==> src/rtl/rps_score_keeper.sv <==
// Rock-paper-scissors score keeper: tallies judged rounds, holds each
// result for a display window and declares the match winner.
//
// Ports:
//   clk, reset     rising-edge clock, synchronous active-high reset
//   round_valid    result carries a judged round this cycle
//   result         000 P1, 001 P2, 010 tie, others invalid
//   new_match      clear scores and start a new match
//   ready          round accepted this cycle if round_valid (state PLAY)
//   p1_score       P1 points
//   p2_score       P2 points
//   tie_count      tied rounds (saturating)
//   invalid_count  invalid rounds (saturating)
//   last_result    raw code of last accepted round, 100 when none
//   match_over     winner declared
//   winner         00 none, 01 P1, 10 P2
module rps_score_keeper #(
    parameter int WIN_TARGET  = 3,
    parameter int SCORE_W     = 4,
    parameter int HOLD_CYCLES = 8
) (
    input  logic               clk,
    input  logic               reset,
    input  logic               round_valid,
    input  logic [2:0]         result,
    input  logic               new_match,
    output logic               ready,
    output logic [SCORE_W-1:0] p1_score,
    output logic [SCORE_W-1:0] p2_score,
    output logic [SCORE_W-1:0] tie_count,
    output logic [SCORE_W-1:0] invalid_count,
    output logic [2:0]         last_result,
    output logic               match_over,
    output logic [1:0]         winner
);

    localparam int HW = (HOLD_CYCLES > 1) ? $clog2(HOLD_CYCLES) : 1;
    localparam logic [HW-1:0]      HOLD_LAST = HW'(HOLD_CYCLES - 1);
    localparam logic [SCORE_W-1:0] WT        = SCORE_W'(WIN_TARGET);
    localparam logic [SCORE_W-1:0] ONE       = SCORE_W'(1);
    localparam logic [SCORE_W-1:0] SAT       = '1;
    localparam logic [2:0]         NO_RES    = 3'b100;

    typedef enum logic [1:0] {
        S_PLAY,
        S_HOLD,
        S_DONE
    } state_t;

    state_t             r_state;
    logic [HW-1:0]      r_hold_cnt;
    logic [SCORE_W-1:0] r_p1;
    logic [SCORE_W-1:0] r_p2;
    logic [SCORE_W-1:0] r_tie;
    logic [SCORE_W-1:0] r_inv;
    logic [2:0]         r_last;
    logic               r_over;
    logic [1:0]         r_winner;

    logic [SCORE_W-1:0] w_p1_inc;
    logic [SCORE_W-1:0] w_p2_inc;

    always_comb begin
        w_p1_inc = r_p1 + ONE;
        w_p2_inc = r_p2 + ONE;
    end

    always_ff @(posedge clk) begin
        if (reset || new_match) begin
            // new_match clears to exactly the power-on state
            r_state    <= S_PLAY;
            r_hold_cnt <= '0;
            r_p1       <= '0;
            r_p2       <= '0;
            r_tie      <= '0;
            r_inv      <= '0;
            r_last     <= NO_RES;
            r_over     <= 1'b0;
            r_winner   <= 2'b00;
        end else begin
            unique case (r_state)
                S_PLAY: begin
                    if (round_valid) begin
                        r_last     <= result;
                        r_hold_cnt <= '0;
                        r_state    <= S_HOLD;
                        case (result)
                            3'b000: begin
                                r_p1 <= w_p1_inc;
                                if (w_p1_inc == WT) begin
                                    r_state  <= S_DONE;
                                    r_over   <= 1'b1;
                                    r_winner <= 2'b01;
                                end
                            end
                            3'b001: begin
                                r_p2 <= w_p2_inc;
                                if (w_p2_inc == WT) begin
                                    r_state  <= S_DONE;
                                    r_over   <= 1'b1;
                                    r_winner <= 2'b10;
                                end
                            end
                            3'b010: begin
                                if (r_tie != SAT) r_tie <= r_tie + ONE;
                            end
                            default: begin
                                if (r_inv != SAT) r_inv <= r_inv + ONE;
                            end
                        endcase
                    end
                end
                S_HOLD: begin
                    // incoming rounds are dropped while the result is shown
                    if (r_hold_cnt == HOLD_LAST) begin
                        r_hold_cnt <= '0;
                        r_state    <= S_PLAY;
                    end else begin
                        r_hold_cnt <= r_hold_cnt + 1'b1;
                    end
                end
                S_DONE: begin
                    r_state <= S_DONE;
                end
                default: begin
                    r_state <= S_PLAY;
                end
            endcase
        end
    end

    assign ready         = (r_state == S_PLAY);
    assign p1_score      = r_p1;
    assign p2_score      = r_p2;
    assign tie_count     = r_tie;
    assign invalid_count = r_inv;
    assign last_result   = r_last;
    assign match_over    = r_over;
    assign winner        = r_winner;

endmodule

==> config.mk <==
export PLATFORM = ihp-sg13g2
export DESIGN_NAME = rps_score_keeper
export DESIGN_NICKNAME = d
export VERILOG_FILES = /design/src/rtl/rps_score_keeper.sv
export SDC_FILE = /design/constraint.sdc
export NUM_CORES = 1
export LEC_CHECK = 0
export BUFFER_PORTS_ARGS = -buffer_cell sg13g2_buf_4
export CORE_MARGIN = 20
export CORE_UTILIZATION = 59
export DETAILED_ROUTE_END_ITERATION = 7
export HOLD_SLACK_MARGIN = 0.1
export PLACE_DENSITY = 0.82
export SYNTH_ARGS = -nofsm -noshare
export SYNTH_HDL_FRONTEND = slang
export SYNTH_SLANG_ARGS = --single-unit
==> constraint.sdc <==
create_clock -name clk -period 3.2 [get_ports clk]
set_clock_uncertainty 0.15 [all_clocks]
set_input_delay 0.16 -clock clk [delete_from_list [all_inputs] [get_ports clk]]
set_output_delay 0.16 -clock clk [all_outputs]
set_load 0.02 [all_outputs]
# Word level (Yosys, flattened, before mapping)
# Cells that the tools add are included.
# word_totals
register_bits	27
latch_bits	0
ramBits	0
rom_bits	0
output_inout_bits	23
elab_cells	57
n_memories	0
# op_classes
n_addsub	5
n_mul	0
div	0
n_lt_le_gt_ge	0
eq_ne	13
shift	0
muxes	15
n_bitwise	1
n_reduce_logical	14
# op_table
op	count
4-bit by 1-bit adder with 4-bit output (second input constant)	4
2-bit 2-to-1 mux	6
4-bit by 2-bit equality test with 1-bit output (second input constant)	2
2-bit inequality test (second input constant)	4
4-bit inequality test (second input constant)	2
2-bit case mux with 2 select lines	2
4-bit AND reduction	2
3-bit 2-to-1 mux	2
2-bit case mux with 3 select lines	1
3-bit case mux with 2 select lines	1
2-bit AND reduction	3
3-bit AND reduction	2
5-bit AND reduction	1
2-bit nonzero test	2
3-bit by 1-bit adder with 3-bit output (second input constant)	1
3-bit by 1-bit equality test with 1-bit output (second input constant)	1
3-bit by 2-bit equality test with 1-bit output (second input constant)	1
3-bit equality test (second input constant)	1
3-bit logical NOT	1
3-bit OR reduction	1
2-bit by 1-bit equality test with 1-bit output (second input constant)	1
2-bit equality test (second input constant)	1
2-bit logical NOT	1
1-bit 2-to-1 mux	2
other kinds (3)	3

# Longest topological paths before layout
# Gate-level depths: netlist of the first run.
# logic_depth
depth_word	6
ltp_mapped	6

# Worst setup path before layout of the first run
# No wires, ideal clock.
# synth_timing
path_kind	register -> register
from	register r_state[1]
to	register r_p1[3], in the netlist p1_score[3]
arrival_ns	0.826
setup_slack_ns	2.098
stages_incl_launch_ff	7
n_path_buf	1
synth_period_minus_slack_ns	1.102
path_cell_list	dfrbpq_1 > or2_1 > buf_4 > inv_4 > and4_1 > nand4_1 > a21oi_1
# synth_via
elab_chain_len	2
# synth_lines
element	line	text
from (decl)	50	state_t r_state;
from (signal assigned)	71	r_state <= S_PLAY;
from (signal assigned)	86	r_state <= S_HOLD;
from (signal assigned)	91	r_state <= S_DONE;
2-bit logical NOT	-	
via ready	27	output logic ready,
3-bit AND reduction (no line)	-	
to (signal assigned)	89	r_p1 <= w_p1_inc;
to (decl)	52	logic [SCORE_W-1:0] r_p1;
# The timed path passes the listed nets, and every way through them passes these cells.
# A chain may end at the register's enable or synchronous reset.

# Worst setup path after layout of the first run
# layout_timing
from	register r_state[1]
to	register r_last[2], in the netlist last_result[2]
# layout_via
elab_chain_len	2
# layout_lines
element	line	text
2-bit logical NOT	81	unique case (r_state)
2-bit AND reduction (no line)	-	
to (signal assigned)	84	r_last <= result;
to (decl)	56	logic [2:0] r_last;
# No other way between the ends.

==> results of run 1 <==
per-stage QoR:
step | utilization | cell area [um^2]
after floorplan | - | 2825
after global placement | 0.8003 | 3206
after detailed placement | 0.8003 | 3206
after CTS | 0.8415 | 3371
after global routing | 0.8415 | 3371
final | 0.8415 | 3371
cell type report:
type / count / share of cell area
inverters: 9 / 0.01615
flip-flops and latches: 27 / 0.3924
multi-input cells: 116 / 0.3466
clock buffers: 5 / 0.01346
tie cells: 27 / 0.05813
repair buffers: 42 / 0.1717
clock inverters: 1 / 0.001615
routing by layer:
| metal | wire length, um | track usage | up-vias |
|---|---|---|---|
| Metal1 | - | - | 679 |
| Metal2 | 2640 | 0.1741 | 545 |
| Metal3 | 1902 | 0.08943 | 34 |
| Metal4 | 201 | 0 | 0 |
| Metal5 | 0 | 0 | - |
power breakdown:
part	internal [mW]	switching, mW	total [mW]
registers	0.453	0.00199	0.455
clock network	0.0325	0.0693	0.102
logic	0.0183	0.0251	0.0434
total	0.504	0.0965	0.600
registers in the layout (all words and copies together) (netlist names):
register       cells
invalid_count      4
p1_score           4
p2_score           4
tie_count          4
last_result        3
r_hold_cnt         3
r_state            2
winner             2
match_over         1
cell usage in the layout (no fill, tap or decap), types with 3 or more instances in the layout:
| cell type | synthesis | final |
|---|---|---|
| buf_4 | 1 | 29 |
| dfrbpq_1 | 27 | 27 |
| tiehi | 1 | 27 |
| nor2_1 | 23 | 23 |
| a21oi_1 | 13 | 13 |
| nand2_1 | 12 | 12 |
| inv_1 | 8 | 9 |
| nand3_1 | 7 | 7 |
| dlygate4sd3_1 | 0 | 7 |
| nor3_1 | 6 | 6 |
| and4_1 | 6 | 6 |
| o21ai_1 | 6 | 6 |
| buf_1 | 3 | 6 |
| and2_1 | 5 | 5 |
| buf_2 | 0 | 5 |
| xor2_1 | 4 | 4 |
| nand4_1 | 4 | 4 |
| nor4_1 | 4 | 4 |
| mux2_1 | 4 | 4 |
| nor2b_1 | 3 | 3 |
path summary, 6_finish.rpt:
check | to | start | depth (start not counted)
max | last_result[2] | r_state[1] | 6
min | r_state[1] | round_valid | 4
max reg2reg | last_result[2] | r_state[1] | 6
min reg2reg | match_over | match_over | 2
worst max-delay path, cell delays in order (launching register included):
cell and delay [ps]:
dfrbpq_1 250, or2_1 230, nor2_2 80, buf_1 170
nor2_1 70, o21ai_1 70, dlygate4sd3_1 370
cell families (layout without fill, tap and decap cells):
family / count (synthesis) / in the layout / share of synthesized area
multiplexers: 4 / 4 / 0.02753
other: 1 / 27 / 0.002753
AO/OA/AOI/OAI: 24 / 24 / 0.08876
buffers and inverters: 15 / 57 / 0.05231
AND/OR/NAND/NOR: 82 / 82 / 0.2939
XOR/XNOR: 6 / 6 / 0.03304
flip-flops: 27 / 27 / 0.5017
==> flow_summary.toml, run 1 <==
[setup_path]
critPathLaunchType = "flip-flop"
end_kind = "flip-flop"
crit_required_ps = 3160
critPathMaxFanout = 8
critPathArrivalTime_ps = 1450
critPathKind = "flip-flop to flip-flop"
rrSetupSlack_ps = 1710

[sta]
slew_violations = 0
drv_fanout = 0
period_share = 0.4671
hold_viol = 0
setup_ws_ps = 1705
max-slew-margin-rel = 0.8877
min_period_ps = 1495
fin_tns_setup_ps = 0
rsz0062_at_grt = "no"
fmax_ghz = 0.6690
hold-worst-slack_ps = 121.6
worst_pin_slew_ps = 281.5
setup_viol = 0

[final_layout]
n_antenna_cell = 0
nets = 235
finalNonFillerCells = 227
fill_cells = 150
layout-drive-gt1-share = 0.1762
multi_input_area_um2 = 1168
areaGrowthSynthToFinish_pct = 27.87
seqCellArea_um2 = 1323

[placed_design]
placedCellCount = 214
post-dp-hpwl_mm = 3.560
port_buffers = 29
place.gp.congestion = 0.5050
place_ws_ps = 1951

[yosys]
ys_top_cells_by_area = "dfrbpq_1 (50%), nor2_1 (6.3%), a21oi_1 (4.5%)"
synth_top_area_share = 0.5017
ys_ff_latch = 27
synthFlopType = "dfrbpq_1"
ys_top_cells_by_count = "dfrbpq_1 (27), nor2_1 (23), a21oi_1 (13)"
yosysSeqAreaShare = 0.5017
synth_cell_types = 32
synth_area_leader_cell = "dfrbpq_1"
synth.most_common_cell = "dfrbpq_1"
synth_cells = 159
syn_area_um2 = 2636
ys.warnings.count = 1
synth_area_per_cell_um2 = 16.58

[clock_tree]
htreeDepth = 2
clock_latency_ps = 220
cts_hold_buf = 7
clockBufferDepth = 2
ctsResizeCount = 0
clk_pin_slew_ps = 80
cts_setup_buffers = 0
cts_buffers = 5
cts.sinks = 27
cts_tree = "done"
clock-root-buffer = "buf_2"

[floorplanning]
fp.dieH_um = 106.8
die_w_um = 106.8
dieArea_um2 = 11420
num_tap_cells = 0
coreArea_um2 = 4006
rows = 16
start_util = 0.6581
io_pins = 30

[power]
ir_drop_mv = 1.319
p_total_mw = 0.6005
power_density_nw_per_um2 = 178.1
p_leak_nw = 62.58

[route]
drt_wl_total_mm = 4.744
avgViaCountPerCell = 5.542
route.detailed.drc = 0
initialDrtViolationCount = 64
ant_nets = 0
dr.pass1.iters = 4
routedWlPerCell_um = 20.90
vias = 1258

[global_route]
grt_start_max_net_pins = 9
gr-total-overflow = 0
grt_pass1_wl_mm = 7.948
grt.total_usage = 0.06313
grt_pass1_vias = 1263
antenna_found_initial = 0

[run]
cap_violations = 0

[worst_hold_path]
hold_path.class = "input pin to flip-flop"

[outcome]
status = "finished, final reports clean"
Power figures use the tool's default switching activity.
==> inputs of run 2 (changes only) <==
--- a/config.mk
+++ b/config.mk
@@ -7,10 +7,10 @@
 export LEC_CHECK = 0
 export BUFFER_PORTS_ARGS = -buffer_cell sg13g2_buf_4
 export CORE_MARGIN = 20
-export CORE_UTILIZATION = 59
+export CORE_UTILIZATION = 55
 export DETAILED_ROUTE_END_ITERATION = 7
 export HOLD_SLACK_MARGIN = 0.1
-export PLACE_DENSITY = 0.82
+export PLACE_DENSITY = 0.77
 export SYNTH_ARGS = -nofsm -noshare
 export SYNTH_HDL_FRONTEND = slang
 export SYNTH_SLANG_ARGS = --single-unit
==> constraint.sdc (replaced) <==
create_clock -name clk -period 1.48 [get_ports clk]
set_clock_uncertainty 0.15 [all_clocks]
set_input_delay 0.074 -clock clk [delete_from_list [all_inputs] [get_ports clk]]
set_output_delay 0.074 -clock clk [all_outputs]
set_load 0.02 [all_outputs]
==> run 2 against run 1 <==
Effect of this change:
- routed wire length grew 3.0%
- power grew 120%
- worst hold slack gained 35 ps
- largest power group unchanged
- largest cell class unchanged
- highest routed layer unchanged
- global-route usage shrank 0.45 points
- worst setup slack lost 1500 ps
==> flow_summary.toml, run 2 (synthesis results as in run 1) <==
[outcome]
status = "finished, final reports clean"

[setup_path]
critPathMaxStageDelay_ps = 290
critPathLaunchType = "flip-flop"
crit_chain = "inv_1 -> nor4_1 -> a21oi_1 -> a221oi_1"
r2r-end = "winner[1]"
end_kind = "flip-flop"
reg2reg_depth = 4
rrSetupSlack_ps = 200
crit_start = "p1_score[1]"
critPathKind = "flip-flop to flip-flop"
critPathCapture = "winner[1]"
critPathMaxFanout = 5
crit_required_ps = 1390
cp_slowest_cell = "nor4_1"
r2r-start = "p1_score[1]"
crit_family = "compound AO/OA/AOI/OAI gates"
critPathArrivalTime_ps = 1190
path_buf_inv = 1
path_depth = 4

[route]
route.detailed.drc = 0
dr.pass1.iters = 4
vias = 1273
routedWlPerCell_um = 21.61
drt_wl_total_mm = 4.884
avgViaCountPerCell = 5.633
ant_nets = 0
initialDrtViolationCount = 102

[sta]
drv_fanout = 0
fin_tns_setup_ps = 0
worst_pin_slew_ps = 303.4
slew_violations = 0
min_period_ps = 1279
fmax_ghz = 0.7816
max-slew-margin-rel = 0.8790
setup_viol = 0
period_share = 0.8645
hold_viol = 0
setup_ws_ps = 200.6
rsz0062_at_grt = "no"

[global_route]
grt_pass1_vias = 1265
antenna_found_initial = 0
grt.total_usage = 0.05859
grt_start_max_net_pins = 9
gr-total-overflow = 0
grt_pass1_wl_mm = 7.833

[clock_tree]
cts_buffers = 5
ctsResizeCount = 0
clk_pin_slew_ps = 80
clock-root-buffer = "buf_2"
clockBufferDepth = 2
clock_latency_ps = 210
cts_setup_buffers = 0
cts_tree = "done"
cts.sinks = 27
htreeDepth = 2

[run]
cap_violations = 0

[final_layout]
final_cell_mix = "buf_4 (29), dfrbpq_1 (27), tiehi (27)"
final_common_cell = "buf_4"
nets = 234
n_antenna_cell = 0
fin_util = 0.7606
layout-drive-gt1-share = 0.1770
areaGrowthSynthToFinish_pct = 27.25

[power]
ir_drop_mv = 2.978
power_density_nw_per_um2 = 385.2
p_leak_nw = 83.55

[floorplanning]
fp.dieH_um = 109.2
coreArea_um2 = 4411
die_w_um = 109.2
io_pins = 30
dieArea_um2 = 11930
start_util = 0.5977
num_tap_cells = 0
rows = 17

[placed_design]
post-dp-hpwl_mm = 3.889
place.gp.congestion = 0.5292
place_ws_ps = 241.4
port_buffers = 29

[worst_hold_path]
hold_path.class = "flip-flop to flip-flop"
[run 2: worst min-delay path by stage]
stage,from,endpoint,depth (start not counted)
global route,last_result[1],last_result[1],2
CTS,match_over,match_over,2
global placement,result[1],last_result[1],3
detailed placement,result[1],last_result[1],3
finish,match_over,match_over,2
floorplan,result[1],last_result[1],2
[run 2: worst register-to-register path, stage by stage, from the launching register on]
cell and delay (ps):
dfrbpq_1 250, inv_1 50, nor4_1 290, a21oi_1 230, a221oi_1 160
[run 2: per-stage QoR]
step                hold slack (ps)  area, um^2  power [mW]  cells
floorplan                     29.76        2825       1.062    185
global placement              128.4        3206       1.087    214
detailed placement            129.7        3206       1.089    214
CTS                           160.8        3371       1.298    227
global route                  188.8        3355       1.326    226
finish                        156.5        3355       1.292    226
[run 2: layout make-up]
class                   instances  area, um^2
clock inverters                 1       5.443
inverters                       9       54.43
multi-input cells             116        1168
clock buffers                   5       45.36
tie cells                      27       196.0
fillers                       203        1056
repair buffers                 41       562.5
flip-flops and latches         27        1323
[run 2: metal layers]
metal	wire length, um	up-vias	global-route usage
Metal1	-	679	-
Metal5	0	-	0
Metal4	101	0	0
Metal2	2790	568	0.1568
Metal3	1992	26	0.08656
[run 2: power by group]
group          total [mW]  internal (mW)  switching, mW
sequential          0.985          0.981        0.00423
combinational      0.0938         0.0388         0.0550
clock               0.213         0.0701          0.143
[run 2: repair_timing]
item                                    in CTS  in global routing
hold buffers                                 7                  0
endpoints found under the setup margin       0                  1
hold endpoints to repair                    21                  0
==> inputs of run 3 (changes only) <==
--- a/config.mk
+++ b/config.mk
@@ -7,10 +7,10 @@
 export LEC_CHECK = 0
 export BUFFER_PORTS_ARGS = -buffer_cell sg13g2_buf_4
 export CORE_MARGIN = 20
-export CORE_UTILIZATION = 55
+export CORE_UTILIZATION = 38
 export DETAILED_ROUTE_END_ITERATION = 7
 export HOLD_SLACK_MARGIN = 0.1
-export PLACE_DENSITY = 0.77
+export PLACE_DENSITY = 0.55
 export SYNTH_ARGS = -nofsm -noshare
 export SYNTH_HDL_FRONTEND = slang
 export SYNTH_SLANG_ARGS = --single-unit
==> run 3 against run 2 <==
Effect of this change:
- critical endpoint is now tie_count[3]
- clock power increased by 31%
- fmax increased by 0.55%
- global-route usage decreased by 1.2 points
- worst setup slack improved by 7.1 ps
- critical path depth increased by 3
- register-to-register slack about the same
- die area increased by 27%
- worst hold slack got worse by 15 ps
- critical path type is now input pin to flip-flop
- via count decreased by 3.4%
- core utilization decreased by 24 points
- sequential power increased by 0.7%
- sequential cell count unchanged
- highest routed layer is now Metal5
==> flow_summary.toml, run 3 (synthesis results as in run 1) <==
[outcome]
status = "finished, final reports clean"

[floorplanning]
fp.dieH_um = 123.3
die_w_um = 123.3
coreArea_um2 = 6592
start_util = 0.3999
rows = 21
io_pins = 30
dieArea_um2 = 15200
num_tap_cells = 0

[placed_design]
place_area_um2 = 3208
port_buffers = 29
place_ws_ps = 198.4
post-dp-hpwl_mm = 3.809
placedCellCount = 214
place.gp.congestion = 0.5108

[setup_path]
crit_required_ps = 1410
cp_slowest_cell = "dlygate4sd3_1"
critPathArrivalTime_ps = 1200
critPathKind = "input pin to flip-flop"
critPathMaxFanout = 7
critPathMaxStageDelay_ps = 370
rrSetupSlack_ps = 210
reg2reg_depth = 4
r2r-start = "p1_score[1]"
r2r-end = "winner[1]"
crit_chain = "dlygate4sd3_1 -> buf_4 -> buf_1 -> nand2b_1 -> nor4_1 -> a21oi_1 -> nor2_1"
end_kind = "flip-flop"
critPathLaunchType = "input pin"

[clock_tree]
clock_latency_ps = 190
ctsResizeCount = 0
htreeDepth = 2
cts_tree = "done"
clock-root-buffer = "buf_4"
clk_pin_slew_ps = 50
clockBufferDepth = 2
cts_buffers = 5
cts.sinks = 27
cts_hold_buf = 7
cts_setup_buffers = 0

[final_layout]
final_cell_mix = "buf_4 (34), dfrbpq_1 (27), tiehi (27)"
n_antenna_cell = 0
final_common_cell = "buf_4"
fill_cells = 400
fin_util = 0.5158
nets = 235
finalNonFillerCells = 227
fin_area_um2 = 3400
areaGrowthSynthToFinish_pct = 28.97
layout-drive-gt1-share = 0.1806

[power]
seqPwrFrac = 0.726
p_sw_frac = 0.1544
p_leak_nw = 211.8
p_total_mw = 1.367
ir_drop_mv = 3.819
power_density_nw_per_um2 = 402.0
power_frac_clock = 0.204
switchingPower_mw = 0.2111
combPwrFrac = 0.070
intPower_mw = 1.156

[sta]
worst_pin_slew_ps = 317.8
period_share = 0.8597
max-slew-margin-rel = 0.8733
drv_fanout = 0
min_period_ps = 1272
fin_tns_setup_ps = 0
setup_ws_ps = 207.6
setup_viol = 0
slew_violations = 0
fmax_ghz = 0.7859
hold-worst-slack_ps = 141.4
rsz0062_at_grt = "no"
hold_viol = 0

[global_route]
grt_pass1_wl_mm = 8.049
grt_start_max_net_pins = 9
gr-total-overflow = 0
antenna_found_initial = 0
grt_pass1_vias = 1300
grt.total_usage = 0.04688

[worst_hold_path]
min_to = "match_over"
hold_path_startpoint = "match_over"
hold_depth = 2
hold_path.class = "flip-flop to flip-flop"

[route]
metal3_length_mm = 2.132
ant_nets = 0
avgViaCountPerCell = 5.419
dr.pass1.iters = 4
vias = 1230
routed-wl-metal4_um = 103
route.detailed.drc = 0
route.layer.metal2.wl_mm = 2.682
drt_wl_total_mm = 4.925
initialDrtViolationCount = 50
routedWlPerCell_um = 21.70

[run]
cap_violations = 0
-- run 3: cell types whose count changed in the layout (fill, tap and decap cells not counted) --
cell,change
dlygate4sd3_1,+1
buf_4,+5
buf_1,-1
buf_2,-4
-- run 3: routing by layer --
metal / track usage / up-vias / share of wire
Metal1: - / 685 / -
Metal3: 0.07655 / 20 / 0.43
Metal2: 0.1156 / 523 / 0.54
Metal4: 0 / 2 / 0.021
Metal5: 0 / - / 0.0014
-- run 3: power by group through the flow --
stage	sequential, mW	combinational (mW)	clock [mW]
after global routing	0.991	0.107	0.324
final	0.992	0.0956	0.279
after CTS	0.992	0.0958	0.296
after global placement	1.01	0.0831	0
after floorplan	1.01	0.0539	0
after detailed placement	1.01	0.0838	0
-- run 3: how the worst max path moves through the flow --
stage / start / to / depth (start not counted)
CTS: p1_score[1] / winner[1] / 4
floorplan: r_state[1] / p1_score[3] / 6
global placement: p1_score[1] / winner[1] / 4
finish: result[0] / tie_count[3] / 7
detailed placement: p1_score[1] / winner[1] / 4
global route: p1_score[1] / winner[1] / 4
-- run 3: layout make-up --
cell class | instances | area (um^2) | share of cell area
clock buffer | 5 | 72.58 | 0.02134
sequential | 27 | 1323 | 0.3890
inverter | 9 | 54.43 | 0.01601
clock inverter | 1 | 5.443 | 0.001601
tie | 27 | 196.0 | 0.05763
multi-input combinational | 116 | 1168 | 0.3436
timing repair buffer | 42 | 580.6 | 0.1708
-- run 3: worst max-delay path, delay by kind of cell --
family	cells	cell delay (ps)
and+or+nand+nor	3	410
buffers and inverters	3	590
AOI/OAI and AO/OA	1	130
